==> config.mk <==
export PLATFORM = ihp-sg13g2
export DESIGN_NAME = huffman_pipeline_controller
export DESIGN_NICKNAME = d
export VERILOG_FILES = /design/src/rtl/huffman_ctrl_pkg.sv /design/src/rtl/huffman_pipeline_controller_stage_watchdog.sv /design/src/rtl/huffman_pipeline_controller.sv
export SDC_FILE = /design/constraint.sdc
export NUM_CORES = 1
export LEC_CHECK = 0
export BUFFER_PORTS_ARGS = -buffer_cell sg13g2_buf_2
export CAP_MARGIN = 20
export CORE_MARGIN = 20
export CORE_UTILIZATION = 60
export CTS_BUF_LIST = sg13g2_buf_4 sg13g2_buf_8
export DETAILED_ROUTE_END_ITERATION = 10
export GPL_TIMING_DRIVEN = 0
export PLACE_DENSITY = 0.86
export SLEW_MARGIN = 20
export SYNTH_ARGS = -nofsm -noshare
export SYNTH_HDL_FRONTEND = slang
export SYNTH_SLANG_ARGS = --single-unit
==> constraint.sdc <==
create_clock -name clk -period 2.2 [get_ports clk]
set_clock_uncertainty 0.2 [all_clocks]
set_input_delay 0.22 -clock clk [delete_from_list [all_inputs] [get_ports clk]]
set_output_delay 0.22 -clock clk [all_outputs]
set_load 0.03 [all_outputs]
==> src/rtl/huffman_ctrl_pkg.sv <==
// Shared constants for the Huffman pipeline controller: FSM encoding, stage IDs and defaults.
package huffman_ctrl_pkg;

    localparam int DEF_TIMEOUT_CYCLES = 200000;

    typedef logic [1:0] stage_t;

    localparam stage_t STG_HIST = 2'd0;
    localparam stage_t STG_CSG  = 2'd1;
    localparam stage_t STG_CWG  = 2'd2;
    localparam stage_t STG_ENC  = 2'd3;

    // Each GO is followed by its WAIT, and each WAIT by the next GO (or FIN),
    // so the successor state is always the current encoding plus one.
    localparam logic [3:0] ST_IDLE      = 4'd0;
    localparam logic [3:0] ST_HIST_GO   = 4'd1;
    localparam logic [3:0] ST_HIST_WAIT = 4'd2;
    localparam logic [3:0] ST_CSG_GO    = 4'd3;
    localparam logic [3:0] ST_CSG_WAIT  = 4'd4;
    localparam logic [3:0] ST_CWG_GO    = 4'd5;
    localparam logic [3:0] ST_CWG_WAIT  = 4'd6;
    localparam logic [3:0] ST_ENC_GO    = 4'd7;
    localparam logic [3:0] ST_ENC_WAIT  = 4'd8;
    localparam logic [3:0] ST_FIN       = 4'd9;
    localparam logic [3:0] ST_ERROR     = 4'd10;

    function automatic stage_t state_stage(input logic [3:0] st);
        case (st)
            ST_CSG_GO, ST_CSG_WAIT: state_stage = STG_CSG;
            ST_CWG_GO, ST_CWG_WAIT: state_stage = STG_CWG;
            ST_ENC_GO, ST_ENC_WAIT, ST_FIN: state_stage = STG_ENC;
            default: state_stage = STG_HIST;
        endcase
    endfunction

endpackage

==> src/rtl/huffman_pipeline_controller_stage_watchdog.sv <==
// Per-stage watchdog: cleared on load, counts while enabled, flags the last allowed wait cycle.
import huffman_ctrl_pkg::*;

module stage_watchdog #(
    parameter int TMO_WIDTH      = 18,
    parameter int TIMEOUT_CYCLES = DEF_TIMEOUT_CYCLES
) (
    input  logic clk,
    input  logic reset,
    input  logic load_i,
    input  logic en_i,
    output logic expire_o
);

    logic [TMO_WIDTH-1:0] cnt_q, cnt_d;

    assign expire_o = en_i && (cnt_q == TMO_WIDTH'(TIMEOUT_CYCLES - 1));

    always_comb begin
        cnt_d = cnt_q;
        if (load_i)
            cnt_d = '0;
        else if (en_i && !expire_o)
            cnt_d = cnt_q + 1'b1;
    end

    always_ff @(posedge clk) begin
        if (reset)
            cnt_q <= '0;
        else
            cnt_q <= cnt_d;
    end

endmodule

==> src/rtl/huffman_pipeline_controller.sv <==
// Sequencer for the canonical Huffman encoder: HIST -> CSG -> CWG -> ENC with watchdogs,
// abort handling and a cached code-table valid flag for encode-only jobs.
import huffman_ctrl_pkg::*;

module huffman_pipeline_controller #(
    parameter int TIMEOUT_CYCLES = DEF_TIMEOUT_CYCLES,
    parameter int TMO_WIDTH      = 18,
    parameter int CNT_WIDTH      = 24
) (
    input  logic                 clk,
    input  logic                 reset,
    input  logic                 cmd_start,
    input  logic                 cmd_reuse,
    input  logic                 cmd_abort,
    input  logic                 cmd_clear,
    output logic                 hist_start,
    output logic                 csg_start,
    output logic                 cwg_start,
    output logic                 enc_start,
    input  logic                 hist_done,
    input  logic                 csg_done,
    input  logic                 cwg_done,
    input  logic                 enc_done,
    output logic                 dp_abort,
    output logic                 busy,
    output logic                 done,
    output logic                 error,
    output logic [1:0]           err_stage,
    output logic                 table_valid,
    output logic [CNT_WIDTH-1:0] job_cycles
);

    logic [3:0]           state_q, state_d;
    logic [3:0]           start_q;
    logic                 busy_q, done_q, error_q, dpab_q, dpab_d;
    logic                 tv_q, tv_d;
    stage_t               es_q, es_d;
    logic [CNT_WIDTH-1:0] cnt_q, cnt_d, jc_q, jc_d;

    stage_t     stg;
    logic [3:0] done_vec;
    logic       stg_done, in_job, is_go, is_wait, expire;

    assign done_vec = {enc_done, cwg_done, csg_done, hist_done};
    assign stg      = state_stage(state_q);
    assign stg_done = done_vec[stg];
    assign in_job   = (state_q != ST_IDLE) && (state_q != ST_ERROR);
    assign is_go    = (state_q == ST_HIST_GO) || (state_q == ST_CSG_GO)
                   || (state_q == ST_CWG_GO)  || (state_q == ST_ENC_GO);
    assign is_wait  = (state_q == ST_HIST_WAIT) || (state_q == ST_CSG_WAIT)
                   || (state_q == ST_CWG_WAIT)  || (state_q == ST_ENC_WAIT);

    stage_watchdog #(
        .TMO_WIDTH      (TMO_WIDTH),
        .TIMEOUT_CYCLES (TIMEOUT_CYCLES)
    ) u_wdog (
        .clk      (clk),
        .reset    (reset),
        .load_i   (is_go),
        .en_i     (is_wait),
        .expire_o (expire)
    );

    always_comb begin
        state_d = state_q;
        tv_d    = tv_q;
        es_d    = es_q;
        cnt_d   = cnt_q;
        jc_d    = jc_q;
        dpab_d  = 1'b0;
        if (in_job)
            cnt_d = (&cnt_q) ? cnt_q : cnt_q + 1'b1;
        case (state_q)
            ST_IDLE: begin
                if (cmd_start) begin
                    cnt_d = CNT_WIDTH'(1);
                    if (cmd_reuse && tv_q) begin
                        state_d = ST_ENC_GO;
                    end else begin
                        state_d = ST_HIST_GO;
                        tv_d    = 1'b0;
                    end
                end
            end
            ST_HIST_GO, ST_CSG_GO, ST_CWG_GO, ST_ENC_GO:
                state_d = state_q + 4'd1;
            ST_HIST_WAIT, ST_CSG_WAIT, ST_CWG_WAIT, ST_ENC_WAIT: begin
                // A done arriving on the expiry cycle still completes the stage.
                if (stg_done) begin
                    state_d = state_q + 4'd1;
                    if (state_q == ST_CWG_WAIT)
                        tv_d = 1'b1;
                    if (state_q == ST_ENC_WAIT)
                        jc_d = cnt_d;
                end else if (expire) begin
                    state_d = ST_ERROR;
                    es_d    = stg;
                    dpab_d  = 1'b1;
                    if (stg != STG_ENC)
                        tv_d = 1'b0;
                end
            end
            ST_FIN:
                state_d = ST_IDLE;
            ST_ERROR: begin
                if (cmd_clear) begin
                    state_d = ST_IDLE;
                    es_d    = STG_HIST;
                end
            end
            default:
                state_d = ST_IDLE;
        endcase
        // Abort overrides whatever the stage did this cycle.
        if (in_job && cmd_abort) begin
            state_d = ST_IDLE;
            dpab_d  = 1'b1;
            es_d    = es_q;
            jc_d    = jc_q;
            tv_d    = (stg != STG_ENC && state_q != ST_FIN) ? 1'b0 : tv_q;
        end
    end

    always_ff @(posedge clk) begin
        if (reset) begin
            state_q <= ST_IDLE;
            start_q <= '0;
            busy_q  <= 1'b0;
            done_q  <= 1'b0;
            error_q <= 1'b0;
            dpab_q  <= 1'b0;
            tv_q    <= 1'b0;
            es_q    <= STG_HIST;
            cnt_q   <= '0;
            jc_q    <= '0;
        end else begin
            state_q <= state_d;
            start_q <= {state_d == ST_ENC_GO, state_d == ST_CWG_GO,
                        state_d == ST_CSG_GO, state_d == ST_HIST_GO};
            busy_q  <= (state_d != ST_IDLE) && (state_d != ST_ERROR);
            done_q  <= (state_d == ST_FIN);
            error_q <= (state_d == ST_ERROR);
            dpab_q  <= dpab_d;
            tv_q    <= tv_d;
            es_q    <= es_d;
            cnt_q   <= cnt_d;
            jc_q    <= jc_d;
        end
    end

    assign hist_start  = start_q[STG_HIST];
    assign csg_start   = start_q[STG_CSG];
    assign cwg_start   = start_q[STG_CWG];
    assign enc_start   = start_q[STG_ENC];
    assign busy        = busy_q;
    assign done        = done_q;
    assign error       = error_q;
    assign dp_abort    = dpab_q;
    assign err_stage   = es_q;
    assign table_valid = tv_q;
    assign job_cycles  = jc_q;

endmodule
==> ihp-sg13g2_excerpts/config.mk <==
# Some lines of ihp-sg13g2/config.mk
# A value set with ?= is a default, which the design's own settings replace.
export DONT_USE_CELLS += \
sg13g2_lgcp_1 \
sg13g2_sighold \
sg13g2_slgcp_1 \
sg13g2_dfrbp_2
export CORE_MARGIN ?= 17.5
export PLACE_DENSITY ?= 0.65
export MIN_ROUTING_LAYER    ?= Metal2
export MAX_ROUTING_LAYER    ?= Metal5
==> ihp-sg13g2_excerpts/tech.lef <==
# Some lines of ihp-sg13g2/lef/sg13g2_tech.lef
LAYER Metal1
  TYPE ROUTING ;
  DIRECTION HORIZONTAL ;
  PITCH 0.42 ;
  WIDTH 0.16 ;
END Metal1
LAYER Metal2
  TYPE ROUTING ;
  DIRECTION VERTICAL ;
  PITCH 0.48 ;
  WIDTH 0.20 ;
END Metal2
LAYER Metal3
  TYPE ROUTING ;
  DIRECTION HORIZONTAL ;
  PITCH 0.42 ;
  WIDTH 0.20 ;
END Metal3
LAYER Metal4
  TYPE ROUTING ;
  DIRECTION VERTICAL ;
  PITCH 0.48 ;
  WIDTH 0.20 ;
END Metal4
LAYER Metal5
  TYPE ROUTING ;
  DIRECTION HORIZONTAL ;
  PITCH 0.42 ;
  WIDTH 0.20 ;
END Metal5
# Some lines of ihp-sg13g2/lef/sg13g2_stdcell.lef
SITE CoreSite
  CLASS CORE ;
  SIZE 0.48 BY 3.78 ;
END CoreSite
==> ihp-sg13g2_excerpts/setRC.tcl <==
# Some lines of ihp-sg13g2/setRC.tcl
# kohm/um and pF/um, for estimates until the routed wires are extracted.
set_layer_rc -layer Metal2 -resistance 2.53519E-03 -capacitance 1.69121E-04
set_layer_rc -layer Metal3 -resistance 1.54329E-03 -capacitance 1.82832E-04
set_layer_rc -layer Metal4 -resistance 6.31424E-04 -capacitance 1.66454E-04
set_layer_rc -layer Metal5 -resistance 6.84051E-04 -capacitance 8.57431E-05
set_wire_rc -signal -resistance 2.07259E-03 -capacitance 1.73072E-04
set_wire_rc -clock -resistance 2.48603E-03 -capacitance 1.44812E-04
==> ihp-sg13g2_excerpts/cells.lib <==
/* An excerpt, not the whole library; the values are those that the flow read. Cells: for some kinds
   of gate, the type with the most total area after synthesis (run 1). Some cells of the worst setup
   path after layout (run 1) are included. Some of that path's arcs have their delay table, in full.
   The other tables are samples, cut to their first index points. Everything else is left out. */
/* ihp-sg13g2/lib/sg13g2_stdcell_typ_1p20V_25C.lib */
library (sg13g2_stdcell_typ_1p20V_25C) {
  delay_model : table_lookup;
  capacitive_load_unit (1,pf);
  leakage_power_unit : "1pW";
  time_unit : "1ns";
  voltage_unit : "1V";
  nom_temperature : 25;
  nom_voltage : 1.2;
  operating_conditions (sg13g2_stdcell_typ_1p20V_25C) {
    process : 1;
    temperature : 25;
    voltage : 1.2;
  }
  lu_table_template (TIMING_DELAY_7x7ds1) {
    variable_1 : input_net_transition;
    variable_2 : total_output_net_capacitance;
  }
  power_lut_template (passive_POWER_7x1ds1) {
    variable_1 : input_transition_time;
  }
  cell (sg13g2_a21oi_1) {
    area : 9.072;
    cell_leakage_power : 114.477;
    pin (Y) {
      direction : "output";
      function : "!((A1*A2)+B1)";
      max_capacitance : 0.3;
    }
    pin (A1) {
      direction : "input";
      capacitance : 0.00301392;
    }
    pin (A2) {
      direction : "input";
      capacitance : 0.00304949;
    }
    pin (B1) {
      direction : "input";
      capacitance : 0.00287829;
    }
  }
  cell (sg13g2_and3_1) {
    area : 12.7008;
    cell_leakage_power : 146.662;
    pin (X) {
      direction : "output";
      function : "(A*B*C)";
      max_capacitance : 0.3;
    }
    pin (A) {
      direction : "input";
      capacitance : 0.00253572;
    }
    pin (B) {
      direction : "input";
      capacitance : 0.00251441;
    }
    pin (C) {
      direction : "input";
      capacitance : 0.00252248;
    }
  }
  cell (sg13g2_and4_1) {
    area : 14.5152;
    pin (X) {
      direction : "output";
      function : "(A*B*C*D)";
      max_capacitance : 0.3;
      timing () {
        related_pin : "B";
        timing_sense : positive_unate;
        timing_type : combinational;
        cell_rise (TIMING_DELAY_7x7ds1) {
          index_1 ("0.0186, 0.0966, 0.174, 0.3294, 0.6408, 1.263, 2.5074");
          index_2 ("0.001, 0.0234, 0.039, 0.0648, 0.108, 0.18, 0.3");
          values ( \
            "0.127583, 0.210797, 0.255763, 0.328406, 0.44857, 0.647727, 0.979931", \
            "0.157046, 0.240545, 0.285983, 0.35858, 0.478557, 0.678141, 1.0117", \
            "0.18056, 0.26552, 0.311143, 0.383898, 0.504006, 0.703886, 1.036", \
            "0.217087, 0.304998, 0.350972, 0.42413, 0.544678, 0.744496, 1.07682", \
            "0.270831, 0.3647, 0.411112, 0.48413, 0.604255, 0.804193, 1.13718", \
            "0.345623, 0.453648, 0.501508, 0.574126, 0.69408, 0.894551, 1.22651", \
            "0.453219, 0.583462, 0.636456, 0.712449, 0.833553, 1.03429, 1.36555" \
          );
        }
      }
    }
    pin (A) {
      direction : "input";
      capacitance : 0.00236977;
    }
    pin (B) {
      direction : "input";
      capacitance : 0.00249579;
    }
    pin (C) {
      direction : "input";
      capacitance : 0.00249119;
    }
    pin (D) {
      direction : "input";
      capacitance : 0.00249915;
    }
  }
  cell (sg13g2_buf_2) {
    area : 9.072;
    pin (X) {
      direction : "output";
      function : "A";
      max_capacitance : 0.6;
      timing () {
        related_pin : "A";
        timing_sense : positive_unate;
        timing_type : combinational;
        cell_rise (TIMING_DELAY_7x7ds1) {
          index_1 ("0.0186, 0.0966, 0.174, 0.3294, 0.6408, 1.263, 2.5074");
          index_2 ("0.001, 0.0468, 0.078, 0.1296, 0.216, 0.36, 0.6");
          values ( \
            "0.0560683, 0.126202, 0.169967, 0.241918, 0.362315, 0.562233, 0.895548", \
            "0.0935084, 0.164723, 0.20844, 0.280341, 0.400506, 0.601202, 0.934418", \
            "0.117733, 0.190429, 0.234213, 0.306203, 0.42641, 0.626761, 0.960431", \
            "0.152792, 0.229717, 0.272788, 0.344359, 0.46425, 0.664215, 0.997503", \
            "0.200937, 0.287749, 0.330368, 0.401223, 0.520785, 0.719891, 1.05289", \
            "0.26609, 0.368462, 0.411913, 0.48229, 0.601108, 0.800279, 1.13212", \
            "0.354724, 0.48041, 0.528316, 0.600564, 0.719995, 0.917843, 1.24889" \
          );
        }
      }
    }
    pin (A) {
      direction : "input";
      capacitance : 0.00261926;
    }
  }
  cell (sg13g2_dfrbpq_1) {
    area : 48.9888;
    cell_leakage_power : 510.516;
    pin (Q) {
      direction : "output";
      function : "IQ";
      max_capacitance : 0.3;
      timing () {
        related_pin : "CLK";
        timing_sense : non_unate;
        timing_type : rising_edge;
        cell_rise (TIMING_DELAY_7x7ds1) {
          index_1 ("0.0186, 0.0966, 0.174, 0.3294, 0.6408, 1.263, 2.5074");
          index_2 ("0.001, 0.0234, 0.039, 0.0648, 0.108, 0.18, 0.3");
          values ( \
            "0.156312, 0.221556, 0.264872, 0.336742, 0.456284, 0.655461, 0.98727", \
            "0.193883, 0.259702, 0.303134, 0.374646, 0.494267, 0.693571, 1.02603", \
            "0.219552, 0.28525, 0.328671, 0.400172, 0.519756, 0.718981, 1.05283", \
            "0.258003, 0.323679, 0.367198, 0.438686, 0.558207, 0.75734, 1.0894", \
            "0.313349, 0.378983, 0.422406, 0.494019, 0.613563, 0.812697, 1.14462", \
            "0.389671, 0.455303, 0.498808, 0.570266, 0.689911, 0.889149, 1.22102", \
            "0.492522, 0.55849, 0.601935, 0.673454, 0.793027, 0.992345, 1.32417" \
          );
        }
      }
    }
    pin (CLK) {
      direction : "input";
      capacitance : 0.00276968;
      internal_power () {
        rise_power (passive_POWER_7x1ds1) {
          index_1 ("0.0186, 0.0966, 0.174");
          values ( \
            "0.0110468, 0.0106605, 0.0106869" \
          );
        }
      }
    }
    pin (D) {
      direction : "input";
      capacitance : 0.00141962;
    }
    pin (RESET_B) {
      direction : "input";
      capacitance : 0.00508666;
    }
    ff (IQ,IQN) {
      clear : "RESET_B'";
      clocked_on : "CLK";
      next_state : "D";
    }
  }
  cell (sg13g2_nor2_1) {
    area : 7.2576;
    cell_leakage_power : 82.9235;
    pin (Y) {
      direction : "output";
      function : "!(A+B)";
      max_capacitance : 0.3;
    }
    pin (A) {
      direction : "input";
      capacitance : 0.00304068;
    }
    pin (B) {
      direction : "input";
      capacitance : 0.00291906;
    }
  }
}
; The excerpt's cells in the synthesized netlist (run 1)
[synth_cells_by_type]
columns = cell_type, count, total_area_um2
row1 = dfrbpq_1, 81, 3968.1
row2 = nor2_1, 60, 435.5
row3 = a21oi_1, 38, 344.7
row4 = and3_1, 21, 266.7
row5 = and4_1, 11, 159.7
row6 = buf_2, 10, 90.7
row7 = other types (33), 255, 2646.9
row8 = total, 476, 7912.3

; Slew, load and delay along the final worst setup path (run 1)
; Loads are pin plus wire capacitance. Wire resistance can move a delay away from a plain table lookup.
[layout_path_start]
path_type = reg2reg
launch_clock_arrival_ns = 0.3398
[layout_arcs]
columns = cell_type, arc, edges, wire_delay_in_ns, input_slew_ns, load_cap_pF, cell_delay_ns, t_out_ns
row1 = dfrbpq_1, CLK -> Q, rise -> rise, 0.0000, 0.0351, 0.0252, 0.2344, 0.5742
row2 = buf_16, A -> X, rise -> rise, 0.0002, 0.1080, 0.0228, 0.1016, 0.6760
row3 = buf_2, A -> X, rise -> rise, 0.0005, 0.0238, 0.0428, 0.1222, 0.7987
row4 = nor2b_2, B_N -> Y, rise -> rise, 0.0002, 0.0958, 0.0279, 0.1954, 0.9943
row5 = and4_1, B -> X, rise -> rise, 0.0005, 0.1396, 0.0061, 0.1894, 1.1842
row6 = a221oi_1, C1 -> Y, rise -> fall, 0.0001, 0.0522, 0.0127, 0.0677, 1.2520
row7 = buf_1, A -> X, fall -> fall, 0.0001, 0.1171, 0.0254, 0.1522, 1.4044
row8 = nand2_2, A -> Y, fall -> rise, 0.0002, 0.0855, 0.0170, 0.0667, 1.4713
row9 = a22oi_1, A1 -> Y, rise -> fall, 0.0001, 0.0568, 0.0061, 0.0826, 1.5540
row10 = buf_1, A -> X, fall -> fall, 0.0001, 0.0650, 0.0234, 0.1281, 1.6822
row11 = a221oi_1, A1 -> Y, fall -> rise, 0.0001, 0.0789, 0.0129, 0.2361, 1.9185
row12 = and3_1, C -> X, rise -> rise, 0.0001, 0.2309, 0.0055, 0.1802, 2.0987
[layout_path_end]
arrival_time_ns = 2.0988
required_time_ns = 2.2208
path_slack_ns = 0.1220

==> results of run 1 <==
==> layer usage <==
| metal | global-route usage (%) | vias up | routed length (microns) | part of all wire, % |
|---|---|---|---|---|
| Metal2 | 22.9 | 1672 | 7970 | 55 |
| Metal1 | - | 1958 | - | - |
| Metal5 | 0 | - | 5 | 0.034 |
| Metal4 | 0.115 | 2 | 683 | 4.7 |
| Metal3 | 11.7 | 136 | 5880 | 40 |
==> power breakdown <==
part / internal [mW] / switching, mW / total, mW
clock: 0.569 / 0.402 / 0.972
sequential: 2.02 / 0.00994 / 2.03
combinational: 0.110 / 0.164 / 0.274
total: 2.70 / 0.577 / 3.28
==> worst max-delay path by stage <==
stage,slack (ps),endpoint,from,cells after the start
3_5_place_dp,-90,job_cycles[0]$_SDFFE_PP0P_,state_q[3]$_SDFF_PP0_,11
6_report,120,start_q[0]$_SDFF_PP0_,state_q[2]$_SDFF_PP0_,11
5_1_grt,-8,cnt_q[15]$_SDFF_PP0_,state_q[3]$_SDFF_PP0_,13
2_1_floorplan,530,start_q[0]$_SDFF_PP0_,state_q[1]$_SDFF_PP0_,10
3_3_place_gp,320,job_cycles[0]$_SDFFE_PP0P_,state_q[2]$_SDFF_PP0_,9
4_1_cts,20,cnt_q[15]$_SDFF_PP0_,state_q[2]$_SDFF_PP0_,13
==> stage by stage <==
step	setup WS (ps)	hold slack [ps]	utilization (%)	power, mW
floorplan	534	91.0	-	2.24
global placement	318	85.3	71.0	2.30
detailed placement	-88.5	91.3	72.1	2.31
CTS	16.6	60.8	76.2	3.28
global route	-8.47	54.1	76.7	3.38
finish	122	71.2	76.7	3.28
==> final cells by class <==
type / instances / area [sq um]
tie cells: 81 / 588
flip-flops and latches: 81 / 3970
clock buffers: 17 / 392
clock inverters: 15 / 81.6
plain buffers: 36 / 412
multi-input cells: 346 / 3450
repair buffers: 72 / 630
fillers: 534 / 2920
inverters: 12 / 79.8
==> state kept, by name, summed over array words and instances, names as in the netlist <==
| register | cells |
|---|---|
| busy | 1 |
| job_cycles | 24 |
| error | 1 |
| table_valid | 1 |
| cnt_q | 24 |
| state_q | 4 |
| u_wdog.cnt_q | 18 |
| start_q | 4 |
| err_stage | 2 |
| done | 1 |
| dp_abort | 1 |
==> cells by family (layout without fill, tap and decap cells) <==
logic type,Yosys count,in the layout,share of synthesized area (%)
xor+xnor,32,32,5.87
flops,81,81,50.2
mux,5,5,1.15
other cells,1,81,0.0917
simple gates,239,239,27.7
buf+inv,48,152,6.21
compound gates,70,70,8.78
==> critical path, cell delays in order, from the launching register on <==
cell and delay (ps):
dfrbpq_1 230, buf_16 100, buf_2 120, nor2b_2 200, and4_1 190, a221oi_1 70, buf_1 150, nand2_2 70
a22oi_1 80, buf_1 130, a221oi_1 240, and3_1 180
==> synthesized netlist by cell type, drive strengths merged <==
cell / count
a21o: 5
a21oi: 39
a221oi: 4
a22oi: 8
and2: 15
and3: 21
and4: 11
buf: 36
dfrbpq: 81
inv: 12
mux2: 5
nand2: 36
nand2b: 10
nand3: 22
nand3b: 2
nand4: 6
nor2: 62
nor2b: 14
nor3: 24
nor4: 4
o21ai: 14
or2: 8
or3: 3
or4: 1
tiehi: 1
xnor2: 16
xor2: 16
==> repair_timing <==
item | 4_1_cts | 5_1_grt
endpoints found under the setup margin | 29 | 31
gates resized for setup | 1 | 6
hold buffers | 2 | 0
endpoints found under the hold margin | 2 | 0
pin swaps | 0 | 2
setup buffers | 1 | 7
==> impl_metrics.csv, run 1 <==
group,metric,value,unit
drt,routedWlPerCell,22.0,microns
cts,cts_tree,"done",
die,initial_utilization,63.2,%
timing,drv_fanout,1,
worst_setup_path,reg2reg_to,"start_q[0]$_SDFF_PP0_",
global_routing,grt_max_degree,17,
timing,fin_crit_sh,94.5,%
place,dp_cells,618,
cts,numCtsBuffers,17,
drt,routed_wl,14500,microns
power,ir_worst_vdd,5920,uV
drt,remaining_drc_errors,0,
worst_setup_path,arrival,2100,ps
place,port-buffer-count,44,
worst_hold_path,whs_path_depth,4,
timing,hold_viol_final,0,
outcome,violations,"fanout limit",
final_layout,final_cells,660,
worst_setup_path,r2r_start,"state_q[2]$_SDFF_PP0_",
worst_setup_path,rr_worst_depth,11,
global_routing,grt_use_total,8.34,%
cts,cts_max_level,4,
logic_synthesis,yosysUniqueCellTypes,39,
timing,setup_viol,0,
logic_synthesis,postSynthAreaPerCell,16.6,sq um
worst_setup_path,r2r_setup_slack,120,ps
global_routing,grt_pass1_wl,23000,microns
final_layout,syn_to_final_growth,21.4,%
logic_synthesis,synth_top_area_share,50.2,%
die,num_tap_cells,0,
worst_setup_path,cp_max_fo,8,
drt,num_vias,3768,
final_layout,final_layout_size_suffix_gt1_share,14.2,%
logic_synthesis,synthTopCellsByArea,"dfrbpq_1, nor2_1, a21oi_1, and3_1, nand2_1",
drt,vias_per_cell,5.71,
worst_setup_path,cp-start-kind,"register",
worst_hold_path,hold_class,"in -> reg",
global_routing,antenna_found_initial,0,
timing,relSlewSlack,88.3,%
die,rows,29,
cts,clock_sinks,81,
cts,clk-insertion-delay-late,340,ps
worst_setup_path,worstPathRequired,2220,ps
place,hpwlAfterDp,11400,microns
timing,worstMarginPinSlew,294,ps
cts,clockBufferDepth,2,
die,io_pins,45,
logic_synthesis,seq_area_frac_synth,50.2,%
worst_hold_path,min-delay-start,"cmd_start",
global_routing,gr-total-overflow,0,
logic_synthesis,synth_top_cell_by_area,"dfrbpq_1",
die,die_area,0.0240,sq mm
drt,ant_nets,0,
drt,dr.first_iter.drc_count,266,
place,dpl_cell_area,0.00902,sq mm
timing,drv_slew,0,
logic_synthesis,synth.yosys.warnings,1,
worst_hold_path,worst_hold_path.endpoint,"cnt_q[0]$_SDFF_PP0_",
final_layout,fin_nets,657,
logic_synthesis,synth-seq-cells,81,
final_layout,mostFrequentLayoutCells,"dfrbpq_1, tiehi, buf_2, nor2_1, buf_1",
final_layout,design_area,0.00960,sq mm
logic_synthesis,netlist_instances,476,
timing,fin_crit,2080,ps
job,maxCapViolCount,0,
drt,detail_route.first_pass.iterations,4,
outcome,status,"finished, violations left",
final_layout,diodes,0,
power,p_per_area,341,mW/mm^2
power,p_leak,238,nW
timing,max_freq,481,MHz
die,die_y,155,microns
worst_setup_path,cp-end-kind,"register",
worst_setup_path,worstSetupPathType,"reg -> reg",
global_routing,grt_pass1_vias,3684,
place,place_congestion,0.498,
cts,clkTransAtPathRegs,40,ps
die,die_x,155,microns
timing,tns,0,ps
logic_synthesis,synth.cell_area,0.00791,sq mm
cts,cts_root_buf,"buf_4",
die,coreArea,0.0125,sq mm
No activity file was read; power rests on OpenSTA's default activity.
==> run 2, diff against run 1 <==
--- a/config.mk
+++ b/config.mk
@@ -5,6 +5,7 @@
 export SDC_FILE = /design/constraint.sdc
 export NUM_CORES = 1
 export LEC_CHECK = 0
+export ABC_AREA = 1
 export BUFFER_PORTS_ARGS = -buffer_cell sg13g2_buf_2
 export CAP_MARGIN = 20
 export CORE_MARGIN = 20
==> constraint.sdc (replaced) <==
create_clock -name clk -period 2.2 [get_ports clk]
set_clock_uncertainty 0.2 [all_clocks]
set_input_delay 0.11 -clock clk [delete_from_list [all_inputs] [get_ports clk]]
set_output_delay 0.11 -clock clk [all_outputs]
set_load 0.03 [all_outputs]
==> run 2 against run 1 <==
Compared with the run above:
- the flow still finishes with violations (fanout limit)
- clock-buffer cell count unchanged
- maximum frequency increased by 0.21%
- design area increased by 1.6%
- sequential cell count unchanged
- global-route usage increased by 0.37 points
- combinational power increased by 110%
- critical path type unchanged
- critical endpoint is now job_cycles[10]$_SDFFE_PP0P_
==> impl_metrics.csv, run 2 <==
group,metric,value,unit
power,p_leak,222,nW
global_routing,grt_use_total,8.71,%
final_layout,diodes,0,
drt,routed_wl,14800,microns
timing,hold_viol_final,0,
timing,max_freq,482,MHz
global_routing,grt_pass1_wl,24100,microns
cts,cts_tree,"done",
die,initial_utilization,63.4,%
cts,numCtsBuffers,17,
worst_setup_path,r2r_start,"state_q[3]$_SDFF_PP0_",
logic_synthesis,yosys.cell_count.top_type,"nor2_1",
cts,clock_sinks,81,
drt,detail_route.first_pass.iterations,4,
logic_synthesis,yosys-top-cells-count,"nor2_1, nand2_1, dfrbpq_1, inv_1, nand3_1",
worst_setup_path,cp_common_cell,"nand2_2",
job,maxCapViolCount,0,
logic_synthesis,synth-seq-cells,81,
die,rows,29,
drt,vias_per_cell,5.29,
worst_setup_path,worstSetupPathType,"reg -> reg",
power,ir_worst_vdd,5040,uV
logic_synthesis,synth_top_area_share,49.8,%
timing,relSlewSlack,84.4,%
logic_synthesis,seq_area_frac_synth,49.8,%
drt,dr.first_iter.drc_count,281,
die,coreArea,0.0126,sq mm
worst_setup_path,cpMaxStageDelayCell,"dfrbpq_1",
worst_hold_path,hold_class,"reg -> reg",
worst_setup_path,crit_chain,"inv_4, nand2_2, nor2_2, nor2_2, nand2_2, nand2_1, nand3_1, nand2_2, nand3_1, nand2_1, nand2_2, inv_2, nand2_2, nor2_2, buf_8, buf_2, nor2_1, nor2_1",
worst_setup_path,worstPathRequired,2210,ps
global_routing,grt_pass1_vias,3888,
final_layout,final_layout_size_suffix_gt1_share,16.3,%
cts,clkTransAtPathRegs,40,ps
logic_synthesis,synthTopCellsByArea,"dfrbpq_1, nor2_1, nand2_1, nand3_1, inv_1",
logic_synthesis,ys.flop_type,"dfrbpq_1",
cts,cts_root_buf,"buf_4",
worst_setup_path,slowest_delay,220,ps
outcome,status,"finished, violations left",
final_layout,regArea,0.00397,sq mm
timing,drv_fanout,1,
worst_hold_path,min-delay-start,"job_cycles[23]$_SDFFE_PP0P_",
final_layout,fillCellCount,581,
cts,cts_max_level,4,
logic_synthesis,netlist_instances,563,
place,place_congestion,0.505,
timing,fin_crit_sh,94.3,%
final_layout,multiInputGateArea,0.00349,sq mm
final_layout,fin_nets,750,
drt,remaining_drc_errors,0,
place,hpwlAfterDp,11600,microns
die,io_pins,45,
drt,ant_nets,0,
worst_setup_path,worstSetupStartpoint,"state_q[3]$_SDFF_PP0_",
place,dpl_cell_area,0.00906,sq mm
worst_setup_path,cp_max_fo,8,
drt,routedWlPerCell,19.7,microns
outcome,violations,"fanout limit",
final_layout,design_area,0.00976,sq mm
logic_synthesis,synth.cell_area,0.00797,sq mm
global_routing,grt_max_degree,17,
timing,drv_slew,0,
cts,clk-insertion-delay-late,330,ps
cts,clockBufferDepth,2,
die,num_tap_cells,0,
final_layout,mostFrequentLayoutCells,"nor2_1, nand2_1, tiehi, dfrbpq_1, inv_1",
final_layout,final_common_cell,"nor2_1",
place,port-buffer-count,44,
die,die_area,0.0241,sq mm
worst_setup_path,arrival,2080,ps
die,die_x,155,microns
logic_synthesis,synth.yosys.warnings,1,
logic_synthesis,synth_top_cell_by_area,"dfrbpq_1",
worst_setup_path,cp-start-kind,"register",
global_routing,gr-total-overflow,0,
final_layout,syn_to_final_growth,22.5,%
timing,fin_crit,2070,ps
final_layout,final_cells,753,
timing,setup_viol,0,
drt,num_vias,3980,
die,die_y,155,microns
worst_setup_path,cp-end-kind,"register",
global_routing,antenna_found_initial,0,
timing,worstMarginPinSlew,391,ps
power,p_per_area,376,mW/mm^2
logic_synthesis,yosysUniqueCellTypes,32,
power,p_total,3.67,mW
logic_synthesis,postSynthAreaPerCell,14.2,sq um
place,dp_cells,702,
==> run 2: cell count changes in the layout (fill, tap and decap cells not counted), sizes merged, moves of 7 or more <==
cell,before,now
nand2,36,111
nand3,22,45
xnor2,16,4
a22oi,8,0
nor3,24,31
buf,123,102
a21oi,39,17
nor2,62,151
inv,27,73
and3,21,2
and2,15,1
and4,11,0
xor2,16,1
==> run 2: through the flow <==
step	hold slack (ps)	TNS [ps]	util, %	setup WS, ps
after CTS	31.4	0	76.7	6.95
after floorplan	48.1	0	-	527
after global placement	95.2	0	71.1	246
after global routing	116	-31.0	77.6	-12.6
final	108	0	77.6	126
after detailed placement	97.9	0	72.0	33.3
==> run 2: worst paths after layout <==
path	to	slack, ps	cells past startpoint
worst min register to register	job_cycles[23]$_SDFFE_PP0P_	110	2
worst min-delay path	job_cycles[23]$_SDFFE_PP0P_	110	2
worst max register to register	job_cycles[10]$_SDFFE_PP0P_	130	18
worst max-delay path	job_cycles[10]$_SDFFE_PP0P_	130	18
==> run 2: what timing repair did <==
item / CTS / global route
endpoints found under the hold margin: 20 / 0
setup buffers: 0 / 12
gates resized for setup: 0 / 10
endpoints found under the setup margin: 0 / 25
hold buffers: 7 / 0
==> run 2: where the power goes <==
group	switching, mW	internal [mW]
sequential	0.0286	2.09
combinational	0.369	0.204
clock	0.405	0.568
total	0.803	2.86
==> run 2: routing by layer <==
layer	track usage, %	wire length [microns]
Metal2	23.5	8190
Metal3	12.2	5770
Metal4	0.537	888
Metal5	0	0
==> run 2: worst max-delay path, delay by kind of cell (launching register included) <==
kind          cells  cell delay, ps
simple gates     14            1160
flops             1             220
buf+inv           4             340
==> run 2: logic make-up (layout without fill, tap and decap cells) <==
kind of cell | Yosys count | in the layout | share of synthesized area (%)
other cells | 1 | 81 | 0.0911
xor+xnor | 5 | 5 | 0.911
simple gates | 373 | 373 | 39.0
buf+inv | 72 | 182 | 6.42
compound gates | 31 | 31 | 3.78
flops | 81 | 81 | 49.8
==> run 2: cell type report <==
class / count / area share, %
Sequential cell: 81 / 40.7
Multi-Input combinational cell: 409 / 35.8
Timing Repair Buffer: 78 / 7.34
Tie cell: 81 / 6.02
Clock buffer: 17 / 4.02
Inverter: 58 / 3.40
Buffer: 14 / 1.84
Clock inverter: 15 / 0.837
==> run 3, diff against run 2 <==
--- a/config.mk
+++ b/config.mk
@@ -6,14 +6,14 @@
 export NUM_CORES = 1
 export LEC_CHECK = 0
 export ABC_AREA = 1
-export BUFFER_PORTS_ARGS = -buffer_cell sg13g2_buf_2
 export CAP_MARGIN = 20
 export CORE_MARGIN = 20
 export CORE_UTILIZATION = 60
 export CTS_BUF_LIST = sg13g2_buf_4 sg13g2_buf_8
 export DETAILED_ROUTE_END_ITERATION = 10
+export DONT_BUFFER_PORTS = 1
 export GPL_TIMING_DRIVEN = 0
-export PLACE_DENSITY = 0.86
+export PLACE_DENSITY = 0.82
 export SLEW_MARGIN = 20
 export SYNTH_ARGS = -nofsm -noshare
 export SYNTH_HDL_FRONTEND = slang
==> run 3 against run 2 <==
Compared with the run above:
- the flow still finishes with violations (fanout limit)
- critical path depth increased by 1
- hold slack lost 76 ps
- total power decreased by 1.2%
- sequential share of layout area increased by 1.5 points
- clock power fell by 0.4%
- cell count is 5.3% lower
- register-to-register slack better by 40 ps
- global-route usage down 0.48 points
- critical path type unchanged
- largest cell class unchanged
==> impl_metrics.csv, run 3 (same netlist as run 2, synthesis figures left out) <==
group,metric,value,unit
outcome,status,"finished, violations left",
outcome,violations,"fanout limit",
cts,clkTransAtPathRegs,40,ps
die,num_tap_cells,0,
drt,detail_route.first_pass.iterations,4,
final_layout,mostFrequentLayoutCells,"nor2_1, nand2_1, tiehi, dfrbpq_1, inv_1",
timing,worstMarginPinSlew,301,ps
cts,clk-insertion-delay-late,340,ps
power,ir_worst_vdd,6410,uV
timing,setup_viol,0,
worst_setup_path,cpMaxStageDelayCell,"dfrbpq_1",
place,port-buffer-count,0,
worst_hold_path,hold_class,"in -> reg",
worst_setup_path,r2r_start,"state_q[3]$_SDFF_PP0_",
die,rows,29,
die,die_y,155,microns
job,maxCapViolCount,0,
worst_setup_path,crit_end,"job_cycles[23]$_SDFFE_PP0P_",
timing,fin_crit,2040,ps
worst_setup_path,cp-end-kind,"register",
worst_setup_path,cp-start-kind,"register",
final_layout,final_layout_size_suffix_gt1_share,11.1,%
global_routing,grt_pass1_wl,22800,microns
worst_setup_path,cp_max_fo,8,
cts,clock_sinks,81,
global_routing,gr-total-overflow,0,
cts,cts_root_buf,"buf_4",
worst_setup_path,cp_common_cell,"nand2_2",
drt,ant_nets,0,
timing,whs,32.4,ps
worst_setup_path,rr_worst_depth,19,
worst_setup_path,reg2reg_to,"job_cycles[23]$_SDFFE_PP0P_",
place,dpl_cell_area,0.00866,sq mm
power,p_per_area,385,mW/mm^2
die,die_area,0.0241,sq mm
place,hpwlAfterDp,10900,microns
drt,num_vias,3867,
final_layout,diodes,0,
drt,remaining_drc_errors,0,
die,coreArea,0.0126,sq mm
worst_setup_path,slowest_delay,220,ps
worst_setup_path,worstSetupPathType,"reg -> reg",
timing,max_freq,491,MHz
place,dp_cells,658,
worst_setup_path,critPathBufInv,5,
global_routing,grt_pass1_vias,3817,
global_routing,grt_use_total,8.23,%
worst_setup_path,path_delay_family,"simple AND/OR/NAND/NOR gates",
cts,cts_tree,"done",
drt,routed_wl,14300,microns
worst_setup_path,arrival,2050,ps
final_layout,design_area,0.00941,sq mm
die,die_x,155,microns
final_layout,fin_nets,710,
worst_setup_path,r2r_setup_slack,160,ps
timing,hold_viol_final,0,
cts,numCtsBuffers,17,
final_layout,final_common_cell,"nor2_1",
drt,routedWlPerCell,20.0,microns
timing,drv_fanout,1,
drt,dr.first_iter.drc_count,243,
worst_setup_path,worstSetupStartpoint,"state_q[3]$_SDFF_PP0_",
worst_setup_path,worstPathRequired,2210,ps
timing,drv_slew,0,
die,initial_utilization,63.4,%
global_routing,grt_max_degree,17,
final_layout,syn_to_final_growth,18.1,%
power,p_leak,246,nW
global_routing,antenna_found_initial,0,
place,place_congestion,0.494,
cts,clockBufferDepth,2,
final_layout,fillCellCount,568,
drt,vias_per_cell,5.42,
final_layout,final_cells,713,
worst_setup_path,crit_chain,"inv_4, nand2_2, nor2_2, nor2_2, nand2_2, nand2b_1, nand3_1, nand3_1, nand2_1, nand2_1, nand2_2, inv_2, nand2_2, nor2_2, buf_8, buf_8, buf_2, nor2_1, nor2_1",
cts,cts_max_level,4,
timing,relSlewSlack,88.0,%
die,io_pins,45,
timing,fin_crit_sh,92.6,%
worst_setup_path,path_depth,19,
run 3: changes by cell type in the layout (fill, tap and decap cells not counted), sizes merged:
cell | previous run | this run
buf | 102 | 61
dlygate4sd3 | 7 | 8
run 3: layer usage:
metal,wire length [microns],GRT usage (%)
Metal2,7660,21.7
Metal3,5670,11.8
Metal4,881,0.633
Metal5,37,0
run 3: timing repair:
item / CTS / global route
hold buffers: 8 / 0
endpoints found under the hold margin: 32 / 0
endpoints found under the setup margin: 0 / 23
setup buffers: 0 / 15
gates resized for setup: 0 / 9
run 3: worst min-delay path, stage by stage:
cell and delay, ps:
nand3_1 40, nand3_1 100, nand2_2 90, a21oi_1 110, nor2_1 60
run 3: power breakdown:
group | switching (mW) | internal (mW)
logic | 0.305 | 0.176
registers | 0.0809 | 2.09
clock network | 0.402 | 0.569
run 3: layout make-up:
| class | count | area [sq um] | area share [%] |
|---|---|---|---|
| inverter | 58 | 332 | 3.53 |
| multi-input combinational | 409 | 3490 | 37.1 |
| timing repair buffer | 38 | 374 | 3.97 |
| clock inverter | 15 | 81.6 | 0.868 |
| clock buffer | 17 | 392 | 4.17 |
| buffer | 14 | 180 | 1.91 |
| sequential | 81 | 3970 | 42.2 |
| tie | 81 | 588 | 6.25 |
run 3: worst min path at each step:
stage / start / to / slack, ps / cells past startpoint
2_1_floorplan: reset / u_wdog.cnt_q[16]$_SDFFE_PP0P_ / 50 / 2
3_3_place_gp: reset / u_wdog.cnt_q[16]$_SDFFE_PP0P_ / 70 / 2
3_5_place_dp: reset / u_wdog.cnt_q[16]$_SDFFE_PP0P_ / 80 / 2
4_1_cts: cwg_done / dp_abort$_SDFF_PP0_ / 3 / 5
5_1_grt: hist_done / dp_abort$_SDFF_PP0_ / 60 / 5
6_report: hist_done / dp_abort$_SDFF_PP0_ / 30 / 5
run 3: per-stage QoR:
step                utilization [%]  total power, mW  setup slack [ps]  TNS, ps
finish                         74.8             3.62               162        0
global route                   74.8             3.76             -5.92    -10.4
CTS                            73.6             3.61             0.607        0
detailed placement             68.8             2.63              18.9        0
global placement               68.0             2.59               253        0
floorplan                         -             2.50               527        0
